==> config.mk <==
export PLATFORM = asap7
export DESIGN_NAME = div_sequencer
export DESIGN_NICKNAME = d
export VERILOG_FILES = /design/src/rtl/div_pkg.sv /design/src/rtl/div_step.sv /design/src/rtl/div_sequencer.sv
export SDC_FILE = /design/constraint.sdc
export NUM_CORES = 1
export LEC_CHECK = 0
export BUFFER_PORTS_ARGS = -buffer_cell BUFx2_ASAP7_75t_R
export CORE_ASPECT_RATIO = 0.5
export CORE_MARGIN = 1
export CORE_UTILIZATION = 68
export CORNER = TC
export CTS_BUF_LIST = BUFx4_ASAP7_75t_R
export CTS_CLUSTER_DIAMETER = 20
export DETAILED_ROUTE_END_ITERATION = 10
export PLACE_DENSITY = 0.9
export SYNTH_ARGS = -nofsm -noshare
export SYNTH_HDL_FRONTEND = slang
export SYNTH_HIERARCHICAL = 1
export SYNTH_MINIMUM_KEEP_SIZE = 0
export SYNTH_SLANG_ARGS = --single-unit
==> constraint.sdc <==
# times in ps, capacitances in fF
create_clock -name clk -period 1162 [get_ports clk]
set_input_delay 174.3 -clock clk [delete_from_list [all_inputs] [get_ports clk]]
set_output_delay 174.3 -clock clk [all_outputs]
set_load 1 [all_outputs]
==> src/rtl/div_pkg.sv <==
// div_pkg: shared types and constants for the RV32M divide sequencer
package div_pkg;
  localparam int DIV_WIDTH = 32;
  localparam int DIV_ITERS = 32;
  typedef enum logic [1:0] {DIV = 2'b00, DIVU = 2'b01, REM = 2'b10, REMU = 2'b11} div_op_t;
  typedef enum logic [1:0] {IDLE, CALC, FIXUP, DONE} div_state_t;
endpackage

==> src/rtl/div_step.sv <==
// div_step: one combinational restoring-division iteration (shift in dividend MSB, trial subtract)
module div_step import div_pkg::*; #(
  parameter int WIDTH = DIV_WIDTH
) (
  input  logic [WIDTH-1:0] i_rem,
  input  logic             i_msb,
  input  logic [WIDTH-1:0] i_dvs,
  output logic [WIDTH-1:0] o_rem,
  output logic             o_qbit
);
  logic [WIDTH:0] w_sh;
  logic [WIDTH:0] w_diff;
  // keep the bit shifted out of rem so the compare stays exact for large divisors
  always_comb begin
    w_sh = {i_rem, i_msb};
    w_diff = w_sh - {1'b0, i_dvs};
    o_qbit = w_sh >= {1'b0, i_dvs};
    o_rem = o_qbit ? w_diff[WIDTH-1:0] : w_sh[WIDTH-1:0];
  end
endmodule

==> src/rtl/div_sequencer.sv <==
// div_sequencer: multi-cycle RV32M div/divu/rem/remu sequencer with pipeline stall; DIV_EARLY_OUT_EN enables early exit for trivial cases
module div_sequencer import div_pkg::*; #(
  parameter int WIDTH = DIV_WIDTH
) (
  input  logic             clk,
  input  logic             rst,
  input  logic             start,
  input  logic [1:0]       op,
  input  logic [WIDTH-1:0] a,
  input  logic [WIDTH-1:0] b,
  output logic             busy,
  output logic             stall_pipe,
  output logic             done,
  output logic [WIDTH-1:0] result
);
  localparam int CW = $clog2(DIV_ITERS);
  localparam logic [CW-1:0] LAST = CW'(DIV_ITERS - 1);
  localparam logic [WIDTH-1:0] MIN = {1'b1, {(WIDTH-1){1'b0}}};
  div_state_t r_state, w_next;
  logic [CW-1:0] r_cnt;
  logic [WIDTH-1:0] r_rem, r_dvd, r_dvs, r_a;
  logic [WIDTH-1:0] w_rem, w_q, w_r, w_a_mag, w_b_mag;
  logic r_sel_rem, r_qneg, r_rneg, r_b0, r_ovf;
  logic w_qbit, w_signed, w_b0, w_ovf, w_early, w_accept;
`ifdef DIV_EARLY_OUT_EN
  logic w_lt;
`endif

  div_step #(.WIDTH(WIDTH)) u_step (
    .i_rem (r_rem),
    .i_msb (r_dvd[WIDTH-1]),
    .i_dvs (r_dvs),
    .o_rem (w_rem),
    .o_qbit(w_qbit)
  );

  // operand classification, sign magnitudes and corner-case fixup values
  always_comb begin
    w_signed = (op == DIV) || (op == REM);
    w_b0 = b == '0;
    w_ovf = w_signed && a == MIN && b == '1;
    w_a_mag = (w_signed && a[WIDTH-1]) ? -a : a;
    w_b_mag = (w_signed && b[WIDTH-1]) ? -b : b;
`ifdef DIV_EARLY_OUT_EN
    w_lt = !w_signed && a < b;
    w_early = w_b0 || w_ovf || w_lt;
`else
    w_early = 1'b0;
`endif
    w_accept = r_state == IDLE && start;
    w_q = r_b0 ? '1 : r_ovf ? MIN : r_qneg ? -r_dvd : r_dvd;
    w_r = r_b0 ? r_a : r_ovf ? '0 : r_rneg ? -r_rem : r_rem;
  end

  // next-state and handshake outputs
  always_comb begin
    w_next = r_state == IDLE ? (start ? (w_early ? FIXUP : CALC) : IDLE) :
             r_state == CALC ? (r_cnt == LAST ? FIXUP : CALC) :
             r_state == FIXUP ? DONE : IDLE;
    busy = r_state != IDLE;
    done = r_state == DONE;
    stall_pipe = w_accept || r_state == CALC || r_state == FIXUP;
  end

  // state register
  always_ff @(posedge clk) begin
    if (rst) r_state <= IDLE;
    else r_state <= w_next;
  end

  // operand capture, iteration datapath and result load
  always_ff @(posedge clk) begin
    if (rst) begin
      r_cnt <= '0;
      r_rem <= '0;
      r_dvd <= '0;
      r_dvs <= '0;
      r_a <= '0;
      r_sel_rem <= 1'b0;
      r_qneg <= 1'b0;
      r_rneg <= 1'b0;
      r_b0 <= 1'b0;
      r_ovf <= 1'b0;
      result <= '0;
    end else if (w_accept) begin
      r_cnt <= '0;
      r_rem <= w_early ? a : '0;
      r_dvd <= w_early ? '0 : w_a_mag;
      r_dvs <= w_b_mag;
      r_a <= a;
      r_sel_rem <= op[1];
      r_qneg <= w_signed && (a[WIDTH-1] ^ b[WIDTH-1]);
      r_rneg <= w_signed && a[WIDTH-1];
      r_b0 <= w_b0;
      r_ovf <= w_ovf;
    end else if (r_state == CALC) begin
      r_cnt <= r_cnt + 1'b1;
      r_rem <= w_rem;
      r_dvd <= {r_dvd[WIDTH-2:0], w_qbit};
    end else if (r_state == FIXUP) begin
      result <= r_sel_rem ? w_r : w_q;
    end
  end
endmodule

==> asap7_excerpts/config.mk <==
# Some lines of asap7/config.mk
# The design's config.mk overrides what is set with ?=.
export DONT_USE_CELLS          = *x1p*_ASAP7* *xp*_ASAP7*
export DONT_USE_CELLS          += SDF* ICG*
export MIN_ROUTING_LAYER       ?= M2
export MIN_CLK_ROUTING_LAYER   ?= M4
export MAX_ROUTING_LAYER       ?= M7
==> asap7_excerpts/tech.lef <==
# Some lines of asap7/lef/asap7_tech_1x_201209.lef
LAYER M2
  TYPE ROUTING ;
  DIRECTION HORIZONTAL ;
  WIDTH 0.018 ;
  PITCH 0.045 0.036 ;
END M2
LAYER M3
  TYPE ROUTING ;
  DIRECTION VERTICAL ;
  PITCH 0.036 ;
  WIDTH 0.018 ;
END M3
LAYER M4
  TYPE ROUTING ;
  DIRECTION HORIZONTAL ;
  PITCH 0.048 ;
  WIDTH 0.024 ;
END M4
LAYER M5
  TYPE ROUTING ;
  DIRECTION VERTICAL ;
  PITCH 0.048 ;
  WIDTH 0.024 ;
END M5
LAYER M6
  TYPE ROUTING ;
  DIRECTION HORIZONTAL ;
  PITCH 0.064 ;
  WIDTH 0.032 ;
END M6
LAYER M7
  TYPE ROUTING ;
  DIRECTION VERTICAL ;
  PITCH 0.064 ;
  WIDTH 0.032 ;
  TYPE ROUTING ;
  DIRECTION VERTICAL ;
END M7
# Some lines of asap7/lef/asap7sc7p5t_28_R_1x_220121a.lef
SITE asap7sc7p5t
  CLASS CORE ;
  SIZE 0.054 BY 0.270 ;
END asap7sc7p5t
==> asap7_excerpts/setRC.tcl <==
# Some lines of asap7/setRC.tcl
# Resistance in kohm and capacitance in fF, per um of wire. Final timing uses extracted values instead.
set_layer_rc -layer M2 -resistance 4.62311E-02 -capacitance 1.84542E-01
set_layer_rc -layer M3 -resistance 3.63251E-02 -capacitance 1.53955E-01
set_layer_rc -layer M4 -resistance 2.03083E-02 -capacitance 1.89434E-01
set_layer_rc -layer M5 -resistance 1.93005E-02 -capacitance 1.71593E-01
set_layer_rc -layer M6 -resistance 1.18619E-02 -capacitance 1.76146E-01
set_layer_rc -layer M7 -resistance 1.25311E-02 -capacitance 1.47030E-01
set_wire_rc -signal -resistance 3.23151E-02 -capacitance 1.73323E-01
set_wire_rc -clock -resistance 5.13971E-02 -capacitance 1.44549E-01
==> asap7_excerpts/cells.lib <==
/* Excerpt of the cell library that the flow read, with its values unchanged. It holds, for a
   selection of cell families, the type with the most instances after synthesis of run 1. It also
   covers part of the worst setup path after layout of run 1. Some of that path's arcs have their
   delay table, in full. Further tables are examples, with their first few index points only. All
   files have the units and conditions of the first. Other cells, attributes and tables are omitted.
   */
/* asap7/lib/NLDM/asap7sc7p5t_INVBUF_RVT_TT_nldm_220122.lib.gz */
library (asap7sc7p5t_INVBUF_RVT_TT_nldm_211120) {
  delay_model : table_lookup;
  capacitive_load_unit (1,ff);
  leakage_power_unit : "1pW";
  time_unit : "1ps";
  voltage_unit : "1V";
  nom_temperature : 25;
  nom_voltage : 0.7;
  operating_conditions (PVT_0P7V_25C) {
    process : 1;
    temperature : 25;
    voltage : 0.7;
  }
  lu_table_template (delay_template_7x7_x1) {
    variable_1 : input_net_transition;
    variable_2 : total_output_net_capacitance;
  }
  cell (BUFx2_ASAP7_75t_R) {
    area : 0.0729;
    pin (Y) {
      direction : output;
      function : "A";
      max_capacitance : 92.16;
      timing () {
        related_pin : "A";
        timing_sense : positive_unate;
        timing_type : combinational;
        cell_fall (delay_template_7x7_x1) {
          index_1 ("5, 10, 20, 40, 80, 160, 320");
          index_2 ("1.44, 2.88, 5.76, 11.52, 23.04, 46.08, 92.16");
          values ( \
            "18.469, 21.5177, 26.7805, 36.4587, 55.2937, 92.8053, 167.651", \
            "20.1543, 23.2247, 28.4881, 38.1668, 57.0363, 94.5265, 169.396", \
            "23.8343, 26.8191, 32.0155, 41.7962, 60.6564, 98.2173, 173.081", \
            "30.2713, 33.4216, 38.7057, 48.4234, 67.1997, 104.667, 179.54", \
            "39.1506, 42.5447, 48.1008, 57.9234, 76.8625, 114.324, 189.127", \
            "51.4428, 55.2048, 61.1634, 71.2342, 90.1515, 127.804, 202.553", \
            "67.8243, 72.1925, 78.8022, 89.4095, 108.375, 145.638, 220.33" \
          );
        }
      }
    }
    pin (A) {
      direction : input;
      capacitance : 0.534279;
    }
  }
  cell (INVx1_ASAP7_75t_R) {
    area : 0.04374;
    leakage_power () {
      value : 51.1588;
    }
    pin (Y) {
      direction : output;
      function : "!A";
      max_capacitance : 46.08;
      timing () {
        related_pin : "A";
        timing_sense : negative_unate;
        timing_type : combinational;
        cell_fall (delay_template_7x7_x1) {
          index_1 ("5, 10, 20, 40, 80, 160, 320");
          index_2 ("0.72, 1.44, 2.88, 5.76, 11.52, 23.04, 46.08");
          values ( \
            "6.00518, 8.39622, 13.0781, 22.4237, 41.1426, 78.379, 153.031", \
            "7.71302, 10.1596, 14.8368, 24.1492, 42.761, 80.0613, 154.617", \
            "10.1061, 13.3743, 18.4017, 27.697, 46.399, 83.5346, 158.105", \
            "13.269, 17.8226, 24.5832, 35.049, 53.655, 90.7296, 165.181", \
            "17.3575, 23.7179, 33.1966, 47.1425, 68.0362, 105.158, 179.514", \
            "22.5185, 31.2389, 44.3655, 63.7283, 92.1292, 134.491, 208.906", \
            "28.6074, 40.4989, 58.5851, 85.3283, 124.678, 182.428, 267.697" \
          );
        }
      }
    }
    pin (A) {
      direction : input;
      capacitance : 0.619928;
    }
  }
}
/* asap7/lib/NLDM/asap7sc7p5t_SEQ_RVT_TT_nldm_220123.lib */
library (asap7sc7p5t_SEQ_RVT_TT_nldm_220123) {
  power_lut_template (passive_power_template_7x1) {
    variable_1 : input_transition_time;
  }
  cell (DFFHQNx1_ASAP7_75t_R) {
    area : 0.2916;
    leakage_power () {
      value : 229.737;
    }
    pin (QN) {
      direction : output;
      function : "IQN";
      max_capacitance : 46.08;
    }
    pin (CLK) {
      direction : input;
      capacitance : 0.474736;
      internal_power () {
        when : "(!D * !QN)";
        fall_power (passive_power_template_7x1) {
          index_1 ("5, 10");
          values ( \
            "0.573837, 0.570405" \
          );
        }
      }
    }
    pin (D) {
      direction : input;
      capacitance : 0.558822;
    }
    ff (IQN,IQNN) {
      clocked_on : "CLK";
      next_state : "!D";
    }
  }
}
/* asap7/lib/NLDM/asap7sc7p5t_SIMPLE_RVT_TT_nldm_211120.lib.gz */
library (asap7sc7p5t_SIMPLE_RVT_TT_nldm_211120) {
  power_lut_template (power_template_7x7_x1) {
    variable_1 : input_transition_time;
    variable_2 : total_output_net_capacitance;
  }
  cell (XNOR2x2_ASAP7_75t_R) {
    area : 0.16038;
    leakage_power () {
      value : 236.537;
    }
    pin (Y) {
      direction : output;
      function : "(A * B) + (!A * !B)";
      max_capacitance : 92.16;
      internal_power () {
        related_pin : "B";
        when : "!A";
        rise_power (power_template_7x7_x1) {
          index_1 ("5, 10");
          index_2 ("1.44, 2.88, 5.76");
          values ( \
            "0.489691, 0.497529, 0.505231", \
            "0.485732, 0.493245, 0.500665" \
          );
        }
      }
    }
    pin (A) {
      direction : input;
      capacitance : 0.972655;
    }
    pin (B) {
      direction : input;
      capacitance : 0.940348;
    }
  }
}
### The excerpt's cells in the synthesized netlist of run 1

Instances and area
* INVx1: number 189, area 8.267 µm²
* DFFHQNx1: number 172, area 50.155 µm²
* XNOR2x2: number 140, area 22.453 µm²
* BUFx2: number 100, area 7.290 µm²
* types not in the excerpt (38): number 1114, area 118.171 µm²
* all cells: number 1715, area 206.336 µm²

### Worst setup path after layout of run 1, arc by arc

Extracted parasitics: loads include the wires, and delays are computed at the effective capacitance, not at the whole load.

* kind: flip-flop to output port
* clock arrival at the launching flip-flop: 82.5 ps

Arcs
* DFFHQNx1: pins CLK -> QN, transitions rise -> rise, input wire delay 0.0 ps, input transition 31.8 ps, fanout 1, output load 0.67 fF, cell delay 54.7 ps, output arrival 137.1 ps
* BUFx3: pins A -> Y, transitions rise -> rise, input wire delay 0.0 ps, input transition 17.0 ps, fanout 45, output load 36.20 fF, cell delay 54.9 ps, output arrival 192.1 ps
* INVx1: pins A -> Y, transitions rise -> fall, input wire delay 2.9 ps, input transition 124.4 ps, fanout 5, output load 5.65 fF, cell delay 55.3 ps, output arrival 250.4 ps
* AND2x2: pins A -> Y, transitions fall -> fall, input wire delay 0.5 ps, input transition 66.4 ps, fanout 67, output load 50.87 fF, cell delay 113.1 ps, output arrival 364.0 ps
* OR3x1: pins B -> Y, transitions fall -> fall, input wire delay 7.9 ps, input transition 198.2 ps, fanout 2, output load 1.42 fF, cell delay 59.9 ps, output arrival 431.8 ps
* BUFx2: pins A -> Y, transitions fall -> fall, input wire delay 0.2 ps, input transition 20.5 ps, fanout 1, output load 1.20 fF, cell delay 23.5 ps, output arrival 455.5 ps

* data arrival time: 455.6 ps
* data required time: 987.7 ps
* slack: 532.1 ps

==> results of run 1 <==
==> cell families after synthesis <==
family | Yosys count
buffers and inverters | 301
and+or+nand+nor | 555
AOI/OAI and AO/OA | 476
adders and majority gates | 29
DFF | 172
xor gates and xnor gates | 182
==> critical path, delay by kind of cell (launching register included) <==
family	cells	cell delay, ps
buf+inv	3	134
flops	1	55
simple gates	2	173
==> report_power, final <==
group | leakage [nW] | internal, mW | total (mW) | switching (mW)
Clock | 3.75 | 0.0346 | 0.106 | 0.0715
Sequential | 38.5 | 0.210 | 0.233 | 0.0222
Combinational | 141 | 0.232 | 0.452 | 0.220
Total | 183 | 0.477 | 0.791 | 0.314
==> worst min path at each step <==
stage,end,depth (start not counted),slack [ps],startpoint
finish,r_a[0],1,55,r_a[0]
global route,r_a[0],1,57,r_a[0]
CTS,r_a[0],1,55,r_a[0]
detailed placement,r_a[0],1,56,r_a[0]
global placement,r_a[0],1,55,r_a[0]
floorplan,r_a[0],1,52,r_a[0]
==> final cells by class <==
type	instances	share of cell area, %
well taps	90	1.23
clock buffers	18	0.862
inverters	191	3.94
clock inverters	14	1.10
repair buffers	111	3.88
flip-flops and latches	172	23.5
multi-input cells	1242	65.5
==> sequential cells by signal, summed over array words and instances, names as in the netlist <==
signal	count
r_dvd	32
r_sel_rem	1
r_ovf	1
r_b0	1
r_cnt	5
r_rneg	1
r_qneg	1
r_state	2
r_a	32
r_dvs	32
result	32
r_rem	32
==> per-layer routing <==
| layer | share of wire [%] | wire length (µm) | track usage (%) |
|---|---|---|---|
| M3 | 48 | 2410 | 31.2 |
| M7 | 0 | 0 | 0 |
| M5 | 4.3 | 215 | 4.94 |
| M4 | 16 | 791 | 3.22 |
| M2 | 32 | 1580 | 36.2 |
| M6 | 0.060 | 3 | 0 |
==> layout by cell type (no fill, tap or decap), types with 28 or more instances in the layout <==
| cell | count |
|---|---|
| MAJx2 | 28 |
| OR3x1 | 114 |
| AND3x1 | 69 |
| AO221x1 | 56 |
| OR2x2 | 38 |
| AO32x1 | 30 |
| XNOR2x2 | 140 |
| NOR2x1 | 38 |
| AND4x1 | 56 |
| INVx1 | 188 |
| AO21x1 | 134 |
| OA21x2 | 49 |
| AOI21x1 | 38 |
| OA211x2 | 103 |
| DFFHQNx1 | 172 |
| BUFx2 | 103 |
| AND2x2 | 110 |
| XOR2x2 | 40 |
| NAND2x1 | 79 |
==> run metrics, run 1 <==
most numerous cell in the Yosys netlist INVx1; Final Routed Wirelength 5010 µm; post-DP HPWL 3670 µm; Worst Setup SP r_state[0]; DRT antenna net count 0; Setup TNS Final 0 ps; simple-gate portion of the synthesized area 24.6%; layout net count 1,805; Peak Freq between 1500 and 2000 MHz; Yosys reg bits 172; Die W 26.6 µm; Root Buffer BUFx4; worst-path cell chain BUFx3 > INVx1 > AND2x2 > OR3x1 > BUFx2; Multi-input gate area 140 µm²; worst-skew pair later-pin latency roughly 83 ps; CTS Sinks 172; Final setup viols 0; top cells by area, synth DFFHQNx1 (24%), XNOR2x2 (11%), OA211x2 (5.8%), AO21x1 (5.7%), OR3x1 (4.8%); max-slew violations 0; WP data arrival 456 ps; worst-path fanout max 67; largest family of logic cells by synthesized area compound AO/OA/AOI/OAI gates; Post-Layout Cell Count 1,838; Min-Delay Path Class register to register; GPL Wtd Cong 0.629; Critical Path Max Stage Delay approximately 110 ps; Clock Tree Buf Depth 2; RR Startpoint r_rem[14]; GRT overflow 0; number of global-route vias before repair between 10,000 and 15,000; H-tree depth 4; final instance area ~210 µm²; adder-cell area share of the yosys netlist between 1.5 and 2%; setup ws final ~530 ps; P_leak roughly 180 nW; maximum VDD drop 1340 µV; die height between 10 and 15 µm; post-CTS setup repair buffer count 0; DRC 0; I/O Buffers 103; XOR/XNOR Fraction of Synth Area 14.2%; first-pass GRT wire length 7640 µm; die area 381 µm²; via count roughly 17,000; Post-Syn Area 206 µm²; reg2reg path depth 12; core area about 300 µm²; Worst-Margin Slew around 250 ps; Syn Area/Cell about 0.12 µm²; Setup crit end kind output port; Hold WS 55.2 ps; CTS tree built; kind of critical path register to output port; CP startpoint kind register; post-synth cell types 42; Slew headroom 21.5%; CTS buffer count 17; Reg-to-Reg End r_rem[26]; dpl cells 1,806; outcome completed; register area approximately 50 µm²; Req. time, crit path 988 ps; clk_skew 7.52 ps; DR WL/cell 2.73 µm; largest net degree at the start of global routing 91; Tot Pwr a little under 800 µW; pre-CTS setup slack 551 ps; cts hold-fix bufs 0; register area share after synthesis 24.3%; placed cell areas 209 µm²; Final period util 54.2%; Mapped Nets 1,785; PwrDens 3710 nW/µm²; Filler Cell Count 1,414; CP max stage cell AND2x2; post_cts resized 0; flop-to-flop setup slack 537 ps; RSZ-0062 raised after global routing false; top-level port count roughly 100; post-synth top area share 24.3%; CP endpoint stall_pipe; synthesis-to-layout area growth 3.33%; Site Rows 45; share of layout cells above drive strength 1 39.1%; Syn. warnings 33; Main synth FF type DFFHQNx1; area leader, netlist DFFHQNx1; Final Critical Period 630 ps; Initial Utilization between 60% and 70%; Synth Instances 1,715; Fin. Hold Viols 0; All-Layer GR Usage around 16%; DRT Pass-1 Iters 4; compound-cell area share of the yosys netlist 27.0%; max cap viols 0; n_diodes 0; starting DRC count in detailed routing 501; Post-synth ARST share 0%; Vias/cell 9.26; Finished Core Util 71.4%; clock slew at reported path FFs 32 ps; most instantiated cells after synthesis INVx1 (189), DFFHQNx1 (172), XNOR2x2 (140)
Note: power is estimated with default switching activity, not from simulation.
==> run 2: changes to the inputs <==
--- a/config.mk
+++ b/config.mk
@@ -5,15 +5,16 @@
 export SDC_FILE = /design/constraint.sdc
 export NUM_CORES = 1
 export LEC_CHECK = 0
+export ABC_AREA = 1
 export BUFFER_PORTS_ARGS = -buffer_cell BUFx2_ASAP7_75t_R
 export CORE_ASPECT_RATIO = 0.5
 export CORE_MARGIN = 1
-export CORE_UTILIZATION = 68
+export CORE_UTILIZATION = 64
 export CORNER = TC
 export CTS_BUF_LIST = BUFx4_ASAP7_75t_R
 export CTS_CLUSTER_DIAMETER = 20
 export DETAILED_ROUTE_END_ITERATION = 10
-export PLACE_DENSITY = 0.9
+export PLACE_DENSITY = 0.85
 export SYNTH_ARGS = -nofsm -noshare
 export SYNTH_HDL_FRONTEND = slang
 export SYNTH_HIERARCHICAL = 1
==> constraint.sdc (replaced) <==
# times in ps, capacitances in fF
create_clock -name clk -period 580 [get_ports clk]
set_input_delay 87 -clock clk [delete_from_list [all_inputs] [get_ports clk]]
set_output_delay 87 -clock clk [all_outputs]
set_load 1 [all_outputs]
==> run metrics, run 2 <==
Fin. Hold Viols 0; first-pass GRT wire length 9390 µm; most instantiated cells after synthesis INVx1 (339), NAND2x1 (296), NOR2x1 (291); via count around 20,000; Yosys reg bits 172; number of global-route vias before repair 17,900; Min-Delay Path Class primary input to register; max cap viols 0; share of layout cells above drive strength 1 21.6%; most numerous cell in the Yosys netlist INVx1; Finished Core Util 66.7%; starting DRC count in detailed routing 401; Syn. warnings 33; commonest cells after routing, fill and taps aside INVx1 (339), NAND2x1 (296), NOR2x1 (291), AOI21x1 (219), AO21x1 (200); Post-Syn Area 261 µm²; Worst-Margin Slew approximately 280 ps; Root Buffer BUFx4; DRT Pass-1 Iters 4; post-synth top area share just under 20%; post-DP HPWL 4970 µm; Setup crit end kind register; M4 wire len 953 µm; wl on M2 2100 µm; Syn Area/Cell between 0.1 and 0.15 µm²; Vias/cell 7.86; Slew headroom 13.5%; Synth Instances 2,387; clock slew at reported path FFs 30 ps; die height between 15 and 20 µm; clk_skew ~7.4 ps; flop-to-flop setup slack about 87 ps; largest net degree at the start of global routing 66; outcome completed; DRT antenna net count 0; register area share after synthesis between 10% and 20%; Final period util 85.1%; P_leak 241 nW; Final Routed Wirelength 6170 µm; Req. time, crit path 652 ps; worst-path cell chain INVx1 > XOR2x2 > NOR2x1 > NAND2x1 > NOR2x1 > NAND2x1 > INVx1 > OAI21x1 > AOI21x1 > NOR2x1 > NAND2x1 > NAND2x1 > AO21x1 > AND2x2; Final setup viols 0; DR WL/cell between 2 and 2.5 µm; die area 497 µm²; post-CTS setup repair buffer count 0; PwrDens 3770 nW/µm²; layout net count 2,473; CP max stage cell DFFHQNx1; post_cts resized 0; buffer and inverter count on the worst path 2; Mapped Nets 2,457; worst-skew pair later-pin latency around 84 ps; n_diodes 0; synthesis-to-layout area growth 2.51%; kind of critical path register to register; Clock Tree Buf Depth 2; CP startpoint kind register; Die W 30.5 µm; Post-synth ARST share 0%; core area 400 µm²; Main synth FF type DFFHQNx1; commonest non-fill, non-tap cell in the layout INVx1; CP top delay family simple AND/OR/NAND/NOR gates; M3 wire length between 2000 and 3000 µm; most frequent cell on the critical path NAND2x1; area leader, netlist DFFHQNx1; worst-path fanout max 13; H-tree depth 4; CTS tree built; GRT overflow 0; WP data arrival 565 ps; top cells by area, synth DFFHQNx1 (19%), NAND2x1 (9.9%), AOI21x1 (9.8%), NOR2x1 (9.8%), OAI21x1 (7.6%); maximum VDD drop around 2100 µV; cts hold-fix bufs 0; DRC 0; Hold WS roughly 22 ps; max-slew violations 0; post-synth cell types 46; Final Critical Period 493 ps; Initial Utilization ~65%; Critical Path Max Stage Delay around 87 ps; I/O Buffers 103; Setup TNS Final 0 ps; GPL Wtd Cong 0.645; CTS buffer count 17; Peak Freq 2030 MHz; All-Layer GR Usage 15.0%; top-level port count 104; CTS Sinks 172; Site Rows 52; RSZ-0062 raised after global routing false
-- run 2: cell types whose count changed in the layout (fill, tap and decap cells not counted), moves of 41 or more --
| cell | previous run | this run |
|---|---|---|
| OR3x1 | 114 | 37 |
| AO221x1 | 56 | 3 |
| OA211x2 | 103 | 9 |
| NAND2x1 | 79 | 296 |
| NOR2x1 | 38 | 291 |
| AND4x1 | 56 | 15 |
| OAI21x1 | 22 | 169 |
| INVx1 | 188 | 339 |
| AO21x1 | 134 | 200 |
| XNOR2x2 | 140 | 39 |
| AOI21x1 | 38 | 219 |
-- run 2: worst paths after layout --
path | from | to | cells past startpoint
min | op[1] | r_sel_rem | 2
min reg2reg | r_a[2] | r_a[2] | 1
max | r_rem[15] | r_rem[26] | 14
max reg2reg | r_rem[15] | r_rem[26] | 14
-- run 2: routing by layer --
metal / up-vias / part of all wire, % / track usage, %
M1: 7709 / - / -
M2: 10700 / 34 / 34.4
M3: 1473 / 48 / 30.4
M4: 149 / 15 / 4.95
M5: 2 / 2.4 / 2.65
M6: 2 / 0 / 0.0125
M7: - / 0.049 / 0.0920
-- run 2: cell families after synthesis --
group	share of synthesized area [%]
compound gates	31.1
xor+xnor	7.42
fa+ha+maj	0.0783
buf+inv	10.3
flops	19.2
simple gates	31.9
-- run 2: area by class of cell --
class	count	area [µm²]
multi-input cells	1740	184
fillers	2141	133
clock inverters	14	2.57
well taps	131	3.82
inverters	345	15.2
clock buffers	18	1.84
repair buffers	127	9.86
flip-flops and latches	172	50.2
-- run 2: where the power goes --
group	internal, mW	switching [mW]
clock	0.0727	0.152
combinational	0.148	0.242
sequential	0.371	0.0213
-- run 2: worst reg2reg max path, stage delays in order (launching register included) --
cell,delay (ps)
DFFHQNx1,87
INVx1,37
XOR2x2,48
NOR2x1,22
NAND2x1,33
NOR2x1,25
NAND2x1,20
INVx1,14
OAI21x1,10
AOI21x1,23
NOR2x1,79
NAND2x1,26
NAND2x1,19
AO21x1,20
AND2x2,20
-- run 2: metrics by stage --
stage          setup WS [ps]  power [mW]  cell area, µm²  std cells
2_1_floorplan            175       0.746             261       2387
3_3_place_gp            90.2       0.789             263       2515
3_5_place_dp            88.0       0.792             263       2515
4_1_cts                 87.5        1.00             267       2547
5_1_grt                 68.6        1.03             267       2547
6_report                86.5        1.01             267       2547
==> run 3: changes to the inputs <==
--- a/config.mk
+++ b/config.mk
@@ -14,7 +14,9 @@
 export CTS_BUF_LIST = BUFx4_ASAP7_75t_R
 export CTS_CLUSTER_DIAMETER = 20
 export DETAILED_ROUTE_END_ITERATION = 10
+export MAX_ROUTING_LAYER = M5
 export PLACE_DENSITY = 0.85
+export RECOVER_POWER = 100
 export SYNTH_ARGS = -nofsm -noshare
 export SYNTH_HDL_FRONTEND = slang
 export SYNTH_HIERARCHICAL = 1
==> run metrics, run 3 (synthesis gave the netlist of run 2 again) <==
Peak Freq between 1500 and 2000 MHz; Post-Layout Cell Count 2,546; Fin. Hold Viols 0; Min-Delay Path Class primary input to register; core area 400 µm²; CTS buffer count 17; worst-skew pair later-pin latency 83 ps; pre-CTS setup slack 91.5 ps; CTS Sinks ~170; clk_skew 7.99 ps; Root Buffer BUFx4; final instance area 266 µm²; die area roughly 500 µm²; Setup TNS Final 0 ps; Pint 586 µW; maximum VDD drop 2080 µV; worst-path fanout max 13; placed cell areas 263 µm²; CP max stage cell DFFHQNx1; Site Rows 52; number of global-route vias before repair 17,600; Final period util 86.8%; setup ws final 76.4 ps; Filler Cell Count 2,194; WP data arrival 572 ps; die height 16.3 µm; Worst-Margin Slew 362 ps; power share of the clock group 21.3%; Slew headroom -13.3%; max-slew violations between 50 and 60; DRC 0; Critical Path Max Stage Delay 85 ps; All-Layer GR Usage 19.3%; max cap viols 0; synthesis-to-layout area growth 2.08%; starting DRC count in detailed routing 423; cts hold-fix bufs 0; CP startpoint kind register; switching power around 400 µW; H-tree depth 4; combinational group share of total power 39.1%; layout net count 2,473; RSZ-0062 raised after global routing false; CTS tree built; kind of critical path register to register; GPL Wtd Cong 0.720; post-CTS setup repair buffer count 0; post_cts resized 0; Initial Utilization between 60 and 70%; first-pass GRT wire length 9360 µm; post-DP HPWL approximately 4900 µm; PwrDens around 3700 nW/µm²; commonest cells after routing, fill and taps aside INVx1 (340), NAND2x1 (297), NOR2x1 (293), AOI21x1 (219), AO21x1 (200); failing checks max-slew violations; largest net degree at the start of global routing 66; DRT Pass-1 Iters 6; Req. time, crit path 649 ps; worst-path cell chain INVx1 > XOR2x2 > NOR2x1 > NAND2x1 > NOR2x2 > NAND2x1 > INVx1 > OAI21x1 > AOI21x1 > NOR2x1 > NAND2x1 > NAND2x1 > AO21x1 > AND2x2; Final Routed Wirelength a little over 6000 µm; DRT antenna net count 0; top-level port count 104; Final Critical Period about 500 ps; share of layout cells above drive strength 1 about 21%; Sw Share 40.9%; DR WL/cell about 2.4 µm; most frequent cell on the critical path NAND2x1; GRT overflow 0; Vias/cell 7.82; via count 19,900; Finished Core Util 66.5%; Setup crit end kind register; Flop pwr share about two fifths; Final setup viols 0; dpl cells 2,515; I/O Buffers 103; Die W 30.5 µm; P_leak between 200 and 250 nW; clock slew at reported path FFs about 29 ps; commonest non-fill, non-tap cell in the layout INVx1; outcome finished, violations left; Clock Tree Buf Depth 2; n_diodes 0
[run 3: cell types whose count changed in the layout (fill, tap and decap cells not counted), moves of 3 or more]
| cell | previous run | this run |
|---|---|---|
| BUFx2 | 102 | 109 |
| BUFx3 | 22 | 16 |
| INVx2 | 5 | 8 |
| INVx3 | 4 | 1 |
| INVx4 | 0 | 4 |
| INVx5 | 3 | 0 |
[run 3: path summary, 6_finish.rpt]
| kind | start | to | slack, ps | cells past startpoint |
|---|---|---|---|---|
| min | op[1] | r_sel_rem | 24 | 2 |
| max reg2reg | r_rem[16] | r_rem[24] | 76 | 14 |
| min reg2reg | r_a[2] | r_a[2] | 54 | 1 |
| max | r_rem[16] | r_rem[24] | 76 | 14 |
[run 3: worst max-delay path: cells and delay by family (launching register included)]
family | cells | cell delay, ps
compound gates | 3 | 54
xor+xnor | 1 | 52
buf+inv | 2 | 61
flops | 1 | 85
simple gates | 8 | 231
[run 3: layout make-up]
cell class | count | area (µm²) | share of cell area (%)
flip-flops and latches | 172 | 50.2 | 18.9
well taps | 131 | 3.82 | 1.44
multi-input cells | 1740 | 184 | 69.0
clock inverters | 14 | 1.97 | 0.740
inverters | 345 | 15.2 | 5.70
clock buffers | 17 | 1.74 | 0.652
repair buffers | 127 | 9.70 | 3.64
[run 3: routing by layer]
| layer | vias up | wire [µm] | GRT usage (%) |
|---|---|---|---|
| M5 | 0 | 144 | 2.47 |
| M7 | - | 0 | - |
| M3 | 1420 | 2920 | 30.0 |
| M2 | 10600 | 2140 | 35.1 |
| M6 | 0 | 0 | - |
| M4 | 146 | 893 | 4.04 |
| M1 | 7711 | - | - |
[run 3: power by group through the flow]
stage	clock network, mW	registers (mW)	logic (mW)
3_3_place_gp	0	0.408	0.382
5_1_grt	0.220	0.394	0.404
3_5_place_dp	0	0.408	0.384
6_report	0.211	0.393	0.388
2_1_floorplan	0	0.398	0.349
4_1_cts	0.209	0.393	0.386
[run 3: metrics by stage]
stage                     total power, mW  hold slack, ps
final                               0.992            23.6
after global routing                 1.02            19.3
after CTS                           0.988            22.3
after detailed placement            0.792            54.5
after global placement              0.789            54.5
after floorplan                     0.746            51.0
